===== src/rtl/inst_fetch.sv =====
// +----------------------------------------------------------------------------+
// | inst_fetch: single-outstanding instruction fetch stage with redirect/squash |
// | Optional macro IFU_FAULT_EN adds fetch_fault and misaligned/err fault hold.  |
// | Revision: 1.0                                                                |
// +----------------------------------------------------------------------------+
`default_nettype none

module inst_fetch #(
  parameter int              XLEN     = 32,
  parameter logic [XLEN-1:0] RESET_PC = 32'h8000_0000
) (
  input  logic            clk,
  input  logic            rst,
  output logic            imem_req_valid,
  input  logic            imem_req_ready,
  output logic [XLEN-1:0] imem_req_addr,
  input  logic            imem_resp_valid,
  input  logic [XLEN-1:0] imem_resp_data,
  input  logic            imem_resp_err,
  output logic            inst_valid,
  input  logic            inst_ready,
  output logic [XLEN-1:0] inst,
  output logic [XLEN-1:0] inst_pc,
  input  logic            redirect_valid,
  input  logic [XLEN-1:0] redirect_pc
`ifdef IFU_FAULT_EN
  ,
  output logic            fetch_fault
`endif
);

`ifdef IFU_FAULT_EN
  localparam logic FAULT_EN = 1'b1;
`else
  localparam logic FAULT_EN = 1'b0;
`endif

  typedef enum logic [2:0] {
    S_IDLE  = 3'd0,
    S_REQ   = 3'd1,
    S_WAIT  = 3'd2,
    S_HOLD  = 3'd3,
    S_FAULT = 3'd4
  } state_e;

  state_e          state_q;
  logic [XLEN-1:0] pc_q;
  logic            drop_q;
  logic            pend_fault_q;
  logic            req_valid_q;
  logic            inst_valid_q;
  logic [XLEN-1:0] inst_q;
  logic [XLEN-1:0] inst_pc_q;
  logic            fault_q;

  logic            w_mis;
  logic [XLEN-1:0] w_rpc;
  logic            w_err;
  logic            w_redir_now;
  logic            w_redir_defer;

  assign w_mis = FAULT_EN & (redirect_pc[1:0] != 2'b00);
  assign w_rpc = FAULT_EN ? redirect_pc : {redirect_pc[XLEN-1:2], 2'b00};
  assign w_err = FAULT_EN & imem_resp_err;

  // A redirect either takes effect at once, or must wait for the already
  // accepted request's response to drain (drop it when it arrives).
  assign w_redir_now = redirect_valid &&
                       (((state_q == S_REQ)  && !imem_req_ready)  ||
                        ((state_q == S_WAIT) &&  imem_resp_valid) ||
                         (state_q == S_HOLD) || (state_q == S_FAULT));
  assign w_redir_defer = redirect_valid &&
                         (((state_q == S_REQ)  &&  imem_req_ready) ||
                          ((state_q == S_WAIT) && !imem_resp_valid));

  always_ff @(posedge clk) begin
    if (rst) begin
      state_q      <= S_IDLE;
      pc_q         <= RESET_PC;
      drop_q       <= 1'b0;
      pend_fault_q <= 1'b0;
      req_valid_q  <= 1'b0;
      inst_valid_q <= 1'b0;
      inst_q       <= '0;
      inst_pc_q    <= '0;
      fault_q      <= 1'b0;
    end else if (w_redir_now) begin
      pc_q         <= w_rpc;
      drop_q       <= 1'b0;
      pend_fault_q <= 1'b0;
      if (w_mis) begin
        state_q      <= S_HOLD;
        req_valid_q  <= 1'b0;
        inst_valid_q <= 1'b1;
        inst_q       <= '0;
        inst_pc_q    <= redirect_pc;
        fault_q      <= 1'b1;
      end else begin
        state_q      <= S_REQ;
        req_valid_q  <= 1'b1;
        inst_valid_q <= 1'b0;
        fault_q      <= 1'b0;
      end
    end else if (w_redir_defer) begin
      pc_q         <= w_rpc;
      drop_q       <= 1'b1;
      pend_fault_q <= w_mis;
      state_q      <= S_WAIT;
      req_valid_q  <= 1'b0;
    end else begin
      case (state_q)
        S_IDLE: begin
          state_q     <= S_REQ;
          req_valid_q <= 1'b1;
        end
        S_REQ: begin
          if (imem_req_ready) begin
            state_q     <= S_WAIT;
            req_valid_q <= 1'b0;
          end
        end
        S_WAIT: begin
          if (imem_resp_valid) begin
            if (drop_q) begin
              drop_q       <= 1'b0;
              pend_fault_q <= 1'b0;
              if (pend_fault_q) begin
                state_q      <= S_HOLD;
                inst_valid_q <= 1'b1;
                inst_q       <= '0;
                inst_pc_q    <= pc_q;
                fault_q      <= 1'b1;
              end else begin
                state_q     <= S_REQ;
                req_valid_q <= 1'b1;
              end
            end else begin
              state_q      <= S_HOLD;
              inst_valid_q <= 1'b1;
              inst_q       <= w_err ? '0 : imem_resp_data;
              inst_pc_q    <= pc_q;
              fault_q      <= w_err;
            end
          end
        end
        S_HOLD: begin
          if (inst_ready) begin
            inst_valid_q <= 1'b0;
            if (fault_q) begin
              state_q <= S_FAULT;
            end else begin
              pc_q        <= pc_q + XLEN'(4);
              state_q     <= S_REQ;
              req_valid_q <= 1'b1;
            end
          end
        end
        S_FAULT: begin
          state_q <= S_FAULT;
        end
        default: begin
          state_q     <= S_IDLE;
          req_valid_q <= 1'b0;
        end
      endcase
    end
  end

  assign imem_req_valid = req_valid_q;
  assign imem_req_addr  = pc_q;
  assign inst_valid     = inst_valid_q;
  assign inst           = inst_q;
  assign inst_pc        = inst_pc_q;
`ifdef IFU_FAULT_EN
  assign fetch_fault    = fault_q;
`endif

endmodule

`default_nettype wire


===== config.mk =====
export PLATFORM = asap7
export DESIGN_NAME = inst_fetch
export DESIGN_NICKNAME = d
export VERILOG_FILES = /design/src/rtl/inst_fetch.sv
export SDC_FILE = /design/constraint.sdc
export NUM_CORES = 1
export LEC_CHECK = 0
export BUFFER_PORTS_ARGS = -buffer_cell BUFx2_ASAP7_75t_R
export CORE_UTILIZATION = 35
export CORNER = TC
export DETAILED_ROUTE_END_ITERATION = 10
export GPL_TIMING_DRIVEN = 0
export MAX_ROUTING_LAYER = M5
export PLACE_DENSITY = 0.64
export RECOVER_POWER = 25
export SLEW_MARGIN = 10
export SYNTH_ARGS = -nofsm -noshare
export SYNTH_HDL_FRONTEND = slang
export SYNTH_SLANG_ARGS = --single-unit

===== constraint.sdc =====
# times in ps, capacitances in fF
create_clock -name clk -period 540 [get_ports clk]
set_clock_uncertainty 20 [all_clocks]
set_input_delay 81 -clock clk [delete_from_list [all_inputs] [get_ports clk]]
set_output_delay 81 -clock clk [all_outputs]
set_load 2 [all_outputs]

===== asap7_excerpts/config.mk =====
# Excerpt of asap7/config.mk
# A value set with ?= is a default, which the design's own settings replace.
export DONT_USE_CELLS          = *x1p*_ASAP7* *xp*_ASAP7*
export DONT_USE_CELLS          += SDF* ICG*
export MIN_ROUTING_LAYER       ?= M2
export MIN_CLK_ROUTING_LAYER   ?= M4
export MAX_ROUTING_LAYER       ?= M7

===== asap7_excerpts/tech.lef =====
# Excerpt of asap7/lef/asap7_tech_1x_201209.lef
LAYER M2
  TYPE ROUTING ;
  DIRECTION HORIZONTAL ;
  WIDTH 0.018 ;
  PITCH 0.045 0.036 ;
END M2
LAYER M3
  TYPE ROUTING ;
  DIRECTION VERTICAL ;
  PITCH 0.036 ;
  WIDTH 0.018 ;
END M3
LAYER M4
  TYPE ROUTING ;
  DIRECTION HORIZONTAL ;
  PITCH 0.048 ;
  WIDTH 0.024 ;
END M4
LAYER M5
  TYPE ROUTING ;
  DIRECTION VERTICAL ;
  PITCH 0.048 ;
  WIDTH 0.024 ;
END M5
LAYER M6
  TYPE ROUTING ;
  DIRECTION HORIZONTAL ;
  PITCH 0.064 ;
  WIDTH 0.032 ;
END M6
LAYER M7
  TYPE ROUTING ;
  DIRECTION VERTICAL ;
  PITCH 0.064 ;
  WIDTH 0.032 ;
  TYPE ROUTING ;
  DIRECTION VERTICAL ;
END M7
# Excerpt of asap7/lef/asap7sc7p5t_28_R_1x_220121a.lef
SITE asap7sc7p5t
  CLASS CORE ;
  SIZE 0.054 BY 0.270 ;
END asap7sc7p5t

===== asap7_excerpts/setRC.tcl =====
# Excerpt of asap7/setRC.tcl
# Resistance in kohm and capacitance in fF, per um of wire. Final timing uses extracted values instead.
set_layer_rc -layer M2 -resistance 4.62311E-02 -capacitance 1.84542E-01
set_layer_rc -layer M3 -resistance 3.63251E-02 -capacitance 1.53955E-01
set_layer_rc -layer M4 -resistance 2.03083E-02 -capacitance 1.89434E-01
set_layer_rc -layer M5 -resistance 1.93005E-02 -capacitance 1.71593E-01
set_layer_rc -layer M6 -resistance 1.18619E-02 -capacitance 1.76146E-01
set_layer_rc -layer M7 -resistance 1.25311E-02 -capacitance 1.47030E-01
set_wire_rc -signal -resistance 3.23151E-02 -capacitance 1.73323E-01
set_wire_rc -clock -resistance 5.13971E-02 -capacitance 1.44549E-01

===== asap7_excerpts/cells.lib =====
/* Parts of the Liberty data used for synthesis and timing (excerpt, values as in the source).
   Cells: for some kinds of gate, the type with the most instances after synthesis. It also covers
   part of the worst setup path after layout. Some of that path's arcs have their delay table, in
   full. The other tables are samples, cut to their first index points. Units and nominal
   conditions, the same in each file, are given once. Other cells, attributes and tables are
   omitted. */
/* asap7/lib/NLDM/asap7sc7p5t_INVBUF_RVT_TT_nldm_220122.lib.gz */
library (asap7sc7p5t_INVBUF_RVT_TT_nldm_211120) {
  delay_model : table_lookup;
  capacitive_load_unit (1,ff);
  leakage_power_unit : "1pW";
  time_unit : "1ps";
  voltage_unit : "1V";
  input_threshold_pct_fall : 50;
  input_threshold_pct_rise : 50;
  nom_temperature : 25;
  nom_voltage : 0.7;
  output_threshold_pct_fall : 50;
  output_threshold_pct_rise : 50;
  slew_lower_threshold_pct_fall : 10;
  slew_lower_threshold_pct_rise : 10;
  slew_upper_threshold_pct_fall : 90;
  slew_upper_threshold_pct_rise : 90;
  operating_conditions (PVT_0P7V_25C) {
    process : 1;
    temperature : 25;
    voltage : 0.7;
  }
  cell (BUFx2_ASAP7_75t_R) {
    area : 0.0729;
    leakage_power () {
      value : 136.426;
    }
    pin (Y) {
      direction : output;
      function : "A";
    }
    pin (A) {
      direction : input;
      capacitance : 0.534279;
    }
  }
  cell (INVx1_ASAP7_75t_R) {
    area : 0.04374;
    leakage_power () {
      value : 51.1588;
    }
    pin (Y) {
      direction : output;
      function : "!A";
    }
    pin (A) {
      direction : input;
      capacitance : 0.619928;
    }
  }
}
/* asap7/lib/NLDM/asap7sc7p5t_OA_RVT_TT_nldm_211120.lib.gz */
library (asap7sc7p5t_OA_RVT_TT_nldm_211120) {
  cell (OA211x2_ASAP7_75t_R) {
    area : 0.11664;
    leakage_power () {
      value : 158.446;
    }
    pin (Y) {
      direction : output;
      function : "(A1 * B * C) + (A2 * B * C)";
    }
    pin (A1) {
      direction : input;
      capacitance : 0.488092;
    }
    pin (A2) {
      direction : input;
      capacitance : 0.516908;
    }
    pin (B) {
      direction : input;
      capacitance : 0.393812;
    }
    pin (C) {
      direction : input;
      capacitance : 0.404454;
    }
  }
}
/* asap7/lib/NLDM/asap7sc7p5t_SEQ_RVT_TT_nldm_220123.lib */
library (asap7sc7p5t_SEQ_RVT_TT_nldm_220123) {
  lu_table_template (delay_template_7x7) {
    variable_1 : input_net_transition;
    variable_2 : total_output_net_capacitance;
  }
  power_lut_template (passive_power_template_7x1) {
    variable_1 : input_transition_time;
  }
  cell (DFFHQNx1_ASAP7_75t_R) {
    area : 0.2916;
    leakage_power () {
      value : 229.737;
    }
    pin (QN) {
      direction : output;
      function : "IQN";
      timing () {
        related_pin : "CLK";
        timing_sense : non_unate;
        timing_type : rising_edge;
        cell_fall (delay_template_7x7) {
          index_1 ("5, 10, 20, 40, 80, 160, 320");
          index_2 ("0.72, 1.44, 2.88, 5.76, 11.52, 23.04, 46.08");
          values ( \
            "45.3965, 50.6291, 58.9449, 71.3712, 92.0028, 130.155, 205.035", \
            "47.1353, 52.3665, 60.6831, 73.1098, 93.7363, 131.906, 206.78", \
            "50.4067, 55.6394, 63.9543, 76.3841, 97.0178, 135.181, 210.049", \
            "56.0443, 61.2689, 69.5821, 82.014, 102.663, 140.816, 215.688", \
            "63.7522, 69.0054, 77.3232, 89.7627, 110.403, 148.556, 223.446", \
            "74.2208, 79.4393, 87.7537, 100.194, 120.85, 159.017, 233.905", \
            "88.24, 93.4425, 101.744, 114.199, 134.848, 173.039, 247.907" \
          );
        }
      }
    }
    pin (CLK) {
      direction : input;
      capacitance : 0.474736;
      internal_power () {
        when : "(!D * !QN)";
        fall_power (passive_power_template_7x1) {
          index_1 ("5, 10, 20");
          values ( \
            "0.573837, 0.570405, 0.564506" \
          );
        }
      }
    }
    pin (D) {
      direction : input;
      capacitance : 0.558822;
    }
    ff (IQN,IQNN) {
      clocked_on : "CLK";
      next_state : "!D";
    }
  }
}
/* asap7/lib/NLDM/asap7sc7p5t_SIMPLE_RVT_TT_nldm_211120.lib.gz */
library (asap7sc7p5t_SIMPLE_RVT_TT_nldm_211120) {
  lu_table_template (delay_template_7x7_x1) {
    variable_1 : input_net_transition;
    variable_2 : total_output_net_capacitance;
  }
  cell (NAND3x1_ASAP7_75t_R) {
    area : 0.16038;
    pin (Y) {
      direction : output;
      function : "(!A) + (!B) + (!C)";
      timing () {
        related_pin : "C";
        timing_sense : negative_unate;
        timing_type : combinational;
        cell_rise (delay_template_7x7_x1) {
          index_1 ("5, 10, 20, 40, 80, 160, 320");
          index_2 ("0.72, 1.44, 2.88, 5.76, 11.52, 23.04, 46.08");
          values ( \
            "14.3308, 17.3499, 23.2327, 34.827, 57.7719, 103.452, 194.66", \
            "15.9856, 19.0814, 24.9986, 36.5961, 59.5413, 105.156, 196.358", \
            "19.6811, 22.6392, 28.6298, 40.2917, 63.1723, 108.762, 199.952", \
            "26.6235, 30.1082, 36.1532, 47.869, 70.7125, 116.105, 207.285", \
            "36.7988, 41.532, 49.5741, 63.0494, 86.2338, 131.619, 222.094", \
            "51.4997, 57.6009, 69.02, 86.9376, 115.85, 161.586, 252.405", \
            "73.8388, 82.1923, 96.8506, 121.216, 160.537, 220.187, 313.753" \
          );
        }
      }
    }
    pin (A) {
      direction : input;
      capacitance : 1.29358;
    }
    pin (B) {
      direction : input;
      capacitance : 1.26033;
    }
    pin (C) {
      direction : input;
      capacitance : 1.208;
    }
  }
  cell (OR2x2_ASAP7_75t_R) {
    area : 0.08748;
    leakage_power () {
      value : 150.186;
    }
    pin (Y) {
      direction : output;
      function : "(A) + (B)";
    }
    pin (A) {
      direction : input;
      capacitance : 0.506717;
    }
    pin (B) {
      direction : input;
      capacitance : 0.520764;
    }
  }
  cell (OR3x2_ASAP7_75t_R) {
    area : 0.10206;
    pin (Y) {
      direction : output;
      function : "(A) + (B) + (C)";
      timing () {
        related_pin : "B";
        timing_sense : positive_unate;
        timing_type : combinational;
        cell_fall (delay_template_7x7_x1) {
          index_1 ("5, 10, 20, 40, 80, 160, 320");
          index_2 ("1.44, 2.88, 5.76, 11.52, 23.04, 46.08, 92.16");
          values ( \
            "34.2486, 38.3978, 45.0231, 56.0311, 75.8, 113.653, 188.683", \
            "35.4206, 39.5707, 46.188, 57.2336, 76.9991, 114.833, 189.881", \
            "37.7936, 41.9452, 48.5763, 59.6367, 79.4103, 117.25, 192.278", \
            "42.6835, 46.7935, 53.415, 64.4207, 84.1853, 122.031, 197.049", \
            "50.7643, 55.0868, 61.9103, 73.1987, 93.076, 130.97, 205.968", \
            "62.7933, 67.4338, 74.4996, 86.0082, 106.103, 144.356, 219.366", \
            "81.022, 86.0002, 93.5803, 105.477, 125.958, 164.139, 239.452" \
          );
        }
      }
    }
    pin (A) {
      direction : input;
      capacitance : 0.59146;
    }
    pin (B) {
      direction : input;
      capacitance : 0.551112;
    }
    pin (C) {
      direction : input;
      capacitance : 0.58047;
    }
  }
}

# --- Word level (Yosys, flattened, before mapping) ---
# Cells that the tools add are included.
totals:
  rom_bits: 0
  ramBits: 0
  n_memories: 0
  out_inout_bits: 98
  latch_bits: 0
  in_bits: 71
  reg_bits: 103
  wordCells: 103
op_classes:
  n_eq_ne: 18
  n_div: 0
  shifts: 0
  n_mux: 39
  addsub: 1
  order_cmp: 0
  n_reduce_logical: 30
  n_mul: 0
  bitwise_logic: 4
ops:
  columns: ["op", "n"]
  rows:
  - ["2-to-1 mux 32 bit", 15]
  - ["adder 32 x 3 -> 32 bit (second input constant)", 1]
  - ["!= test 4 bit (second input constant)", 5]
  - ["2-to-1 mux 1 bit", 15]
  - ["case mux 3 bit (5 select lines)", 1]
  - ["AND reduction 3 bit", 5]
  - ["2-to-1 mux 3 bit", 4]
  - ["!= test 3 bit (second input constant)", 4]
  - ["AND reduction 5 bit", 2]
  - ["!= test 2 bit (second input constant)", 4]
  - ["equality test 3 x 2 -> 1 bit (second input constant)", 2]
  - ["logical AND 1 bit", 6]
  - ["AND reduction 6 bit", 1]
  - ["nonzero test 2 bit", 3]
  - ["nonzero test 3 bit", 2]
  - ["case mux 1 bit (5 select lines)", 1]
  - ["logical OR 1 bit", 4]
  - ["2-to-1 mux 2 bit", 2]
  - ["inverter 1 bit", 4]
  - ["AND reduction 4 bit", 1]
  - ["equality test 3 x 1 -> 1 bit (second input constant)", 1]
  - ["equality test 3 bit (second input constant)", 1]
  - ["zero test 3 bit", 1]
  - ["!= test 3 x 1 -> 1 bit (second input constant)", 1]
  - ["other kinds (5)", 6]

# --- Longest topological paths before layout ---
depth:
  word_depth: 8
  ltp_mapped: 7
  depth_no_buf: 5

# --- Worst setup path after synthesis ---
# OpenSTA, ideal clock, no wires.
synth_timing:
  path_type: "register to register"
  startpoint: "register pc_q[5], in the netlist imem_req_addr[5]"
  endpoint: "register pc_q[26], in the netlist imem_req_addr[26]"
  setup_ps: 20.5
  stages_incl_launch_ff: 8
  t_arrival_ps: 296.4
  n_path_buf: 2
  required_ps: 499.5
  synth_period_minus_slack_ps: 336.9
  path_slack_ps: 203.1
  cell_sequence: "DFFHQNx1 OR4x1 BUFx6f OR3x2 BUFx6f OR4x1 NAND3x1 AND4x2"
synth_via:
  elab_chain_cells: 6
synth_lines:
  columns: ["element", "line", "source"]
  rows:
  - ["start: declaration", "47", "logic [XLEN-1:0] pc_q;"]
  - ["start signal: assignment", "88", "pc_q <= w_rpc;"]
  - ["start signal: assignment", "105", "pc_q <= w_rpc;"]
  - ["start signal: assignment", "152", "pc_q <= pc_q + XLEN'(4);"]
  - ["adder 32 x 3 -> 32 bit", "152", null]
  - ["2-to-1 mux 32 bit", "149", "if (fault_q) begin"]
  - ["2-to-1 mux 32 bit", "147", "if (inst_ready) begin"]
  - ["2-to-1 mux 32 bit", "111", "case (state_q)"]
  - ["2-to-1 mux 32 bit", "104", "end else if (w_redir_defer) begin"]
  - ["2-to-1 mux 32 bit", "87", "end else if (w_redir_now) begin"]
# No other way between the ends. The select of a mux whose other input is x is not followed.
# A chain may end at the register's enable or synchronous reset.

# --- Worst setup path in the final report ---
# Same ends and word-level chain as after synthesis.

# --- Cells and area after synthesis, for the excerpt's cell types ---
synth_cell_usage:
  columns: ["lib_cell", "n", "area_um2"]
  rows:
  - ["INVx1", 108, 4.724]
  - ["DFFHQNx1", 98, 28.577]
  - ["OA211x2", 72, 8.398]
  - ["BUFx2", 43, 3.135]
  - ["OR2x2", 41, 3.587]
  - ["OR3x2", 2, 0.204]
  - ["NAND3x1", 1, 0.160]
  - ["other types (29)", 228, 23.911]
  - ["all cells", 593, 72.696]

# --- Cell delays on the worst setup path of the routed design ---
# Extracted parasitics: loads include the wires, and delays are computed at the effective capacitance, not at the whole load.
layout_path_start:
  path_type: "register to register"
  launch_clock_arrival_ps: 66.7
layout_path_arcs:
  columns: ["lib_cell", "pins", "edges", "wire_delay_in_ps", "in_slew_ps", "load_fF", "cell_delay_ps", "t_out_ps"]
  rows:
  - ["DFFHQNx1", "CLK -> QN", "rise -> fall", 0.0, 29.5, 4.82, 74.7, 141.4]
  - ["OR4x1", "C -> Y", "fall -> fall", 0.7, 50.0, 1.37, 48.1, 190.2]
  - ["BUFx6f", "A -> Y", "fall -> fall", 0.1, 19.2, 6.75, 23.6, 213.9]
  - ["OR3x2", "B -> Y", "fall -> fall", 0.6, 13.0, 6.60, 47.6, 262.1]
  - ["BUFx6f", "A -> Y", "fall -> fall", 1.9, 34.6, 8.33, 29.3, 293.3]
  - ["OR4x1", "B -> Y", "fall -> fall", 1.2, 16.0, 2.25, 44.3, 338.7]
  - ["NAND3x1", "C -> Y", "fall -> rise", 0.3, 25.5, 0.84, 22.1, 361.1]
  - ["AND4x2", "B -> Y", "rise -> rise", 0.1, 23.5, 0.60, 35.6, 396.8]
layout_capture:
  t_arrival_ps: 396.9
  required_ps: 575.0
  path_slack_ps: 178.2

==> impl_metrics.ini <==
[run_status]
outcome = complete, no violations

[yosys]
yosys.area.top_type = DFFHQNx1
syn_avg_cell_area_um2 = 0.123
async_reset_ff_share_pct = 0
syn_inst = 593
syn_area_um2 = 72.7
yosysMostFrequentCell = INVx1
synth_area_leaders = DFFHQNx1 (39%), OA211x2 (12%), INVx1 (6.5%), OR2x2 (4.9%), NAND2x1 (4.8%)
ys_warn_count = 1
synth_common_cells = INVx1 (108), DFFHQNx1 (98), OA211x2 (72)
synthFlopType = DFFHQNx1
ys_types = 36
netlist.area_leader.share_pct = 39.3
ys_seq_area_share_pct = 39.3
ys_ff_latch = 98

[critical_path]
worstSetupEndpoint = imem_req_addr[26]
r2r-start = imem_req_addr[5]
r2r_end = imem_req_addr[26]
worstPathMaxFanout = 10
end_kind = flop
cp-start-kind = flop
ff2ff_path_depth = 7
criticalPathCategory = flop to flop
cp.arrival_ps = 397
worst-r2r-setup-slack_ps = 178
cp.required_ps = 575
crit_path_start = imem_req_addr[5]

[floorplanning]
core_um2 = 206
rows = 53
chipHeight_um = 16.4
io_pins = 169
chipWidth_um = 16.4
start_util_pct = 35.4
die_area_um2 = 269

[timing]
hold_viol = 0
fin_tns_setup_ps = 0
drv_slew = 0
setup_viol = 0
fin_crit_sh_pct = 67.0
tightest_slew_ps = 80.6
rsz0062_at_grt = no
fmax_mhz = 2760
max_slew_margin_pct = 74.8
fin_crit_ps = 362

[pwr]
ir_drop_uv = 1300
p_leak_nw = 88.9
power_density_nw_per_um2 = 5590

[placement]
dpl_cell_area_um2 = 87.6
portBuffers = 160
dp_cells = 862
gp_congestion = 0.603
dpl.hpwl_um = 1480

[cts]
clk_latency_ps = 67
clk_pin_slew_ps = 30
hold_buffers = 0
cts_max_path_buffers = 2
cts-htree-levels = 3
cts_sinks = 98
post_cts_resized = 0
cts_tree = built
root_buffer = BUFx4
postCtsSetupRepairBufs = 0
numCtsBuffers = 9

[final_layout]
fin_nets = 838
finalInstanceArea_um2 = 89.6
instances_no_fill = 878
area_delta_synth_final_pct = 23.2
drive_above_1_share_pct = 49.0
antenna_cells = 0
fill_cells = 1118

[grt]
grt_max_degree = 15
first_global_vias = 5475
grt_usage_pct = 11.0
grt_pass1_wl_um = 2840
overflow = 0

[detailed_routing]
drc = 0
drt_wl_total_um = 1900
drt_iter0_markers = 154
ant_nets = 0
vias_per_cell = 6.71
wl_per_cell_um = 2.16
via_count = 5892
dr.pass1.iters = 3

[job]
drv_cap = 0

[min_path]
min_path_type = input port to flop
==> cell type report <==
cell class                      instances  area, µm²  share of cell area, %
Inverter                              108       4.72                   5.28
Clock buffer                           16       1.97                   2.20
Multi-Input combinational cell        339       35.8                   39.9
Timing Repair Buffer                  160       11.7                   13.0
Tie cell                                4      0.175                  0.195
Buffer                                 47       3.60                   4.02
Sequential cell                        98       28.6                   31.9
Tap cell                              106       3.09                   3.45
==> power breakdown <==
| part | total [mW] | switching, mW | internal (mW) | leakage, nW |
|---|---|---|---|---|
| logic | 0.114 | 0.0591 | 0.0548 | 64.8 |
| clock network | 0.139 | 0.0722 | 0.0668 | 2.51 |
| registers | 0.248 | 0.0130 | 0.235 | 21.6 |
| total | 0.501 | 0.144 | 0.357 | 88.9 |
==> stage by stage <==
stage	setup slack, ps	total power, mW	hold WS (ps)	utilization (%)
final	178	0.501	13.8	43.6
after global routing	169	0.516	11.1	43.6
after CTS	181	0.503	13.2	43.6
after detailed placement	167	0.372	55.4	42.6
after global placement	165	0.372	55.2	42.6
after floorplan	203	0.337	58.1	-
==> worst min-delay path by stage <==
stage | from | endpoint | slack, ps | cells past startpoint
floorplan | drop_q | drop_q | 58 | 2
global placement | inst[8] | inst[8] | 55 | 2
detailed placement | inst[14] | inst[14] | 55 | 2
CTS | redirect_pc[24] | imem_req_addr[24] | 13 | 3
global route | redirect_pc[30] | imem_req_addr[30] | 11 | 3
finish | redirect_pc[24] | imem_req_addr[24] | 14 | 3
==> registers in the layout, indices dropped and copies added, names as in the netlist <==
register        cells
state_q             3
inst               32
imem_req_valid      1
inst_pc            30
drop_q              1
inst_valid          1
imem_req_addr      30
==> layer usage <==
| layer | routed length, µm | share of wire (%) | track usage [%] | up-vias |
|---|---|---|---|---|
| M4 | 197 | 10 | 2.42 | 78 |
| M7 | 0 | 0 | - | - |
| M2 | 801 | 42 | 21.2 | 3081 |
| M6 | 0 | 0 | - | 0 |
| M3 | 831 | 44 | 15.5 | 383 |
| M1 | - | - | - | 2350 |
| M5 | 68 | 3.6 | 2.33 | 0 |
==> cells by family (layout without fill, tap and decap cells) <==
group | count (synthesis) | count (layout) | share of synthesized area, %
simple gates | 200 | 200 | 26.0
buf+inv | 155 | 331 | 11.5
compound gates | 127 | 127 | 20.6
flops | 98 | 98 | 39.3
xor+xnor | 12 | 12 | 2.65
other cells | 1 | 4 | 0.0602
==> cell usage in the layout, fill, tap and decap left out, drive strengths merged, types with 4 or more instances in the layout <==
cell type,count
BUF,223
INV,108
DFFHQN,98
OA211,72
OR2,41
NAND2,40
AND3,29
OR3,24
OR4,19
AO21,16
OA21,13
XNOR2,12
AND2,9
AND4,9
OR5,8
NOR2,8
AND5,6
NOR3,6
AOI21,5
OAI21,4
TIELO,4
==> worst max-delay path, cell delays in order (launching register included) <==
cell and delay [ps]:
DFFHQNx1 75, OR4x1 48, BUFx6f 24, OR3x2 48
BUFx6f 29, OR4x1 44, NAND3x1 22, AND4x2 36
Power figures use the tool's default switching activity.
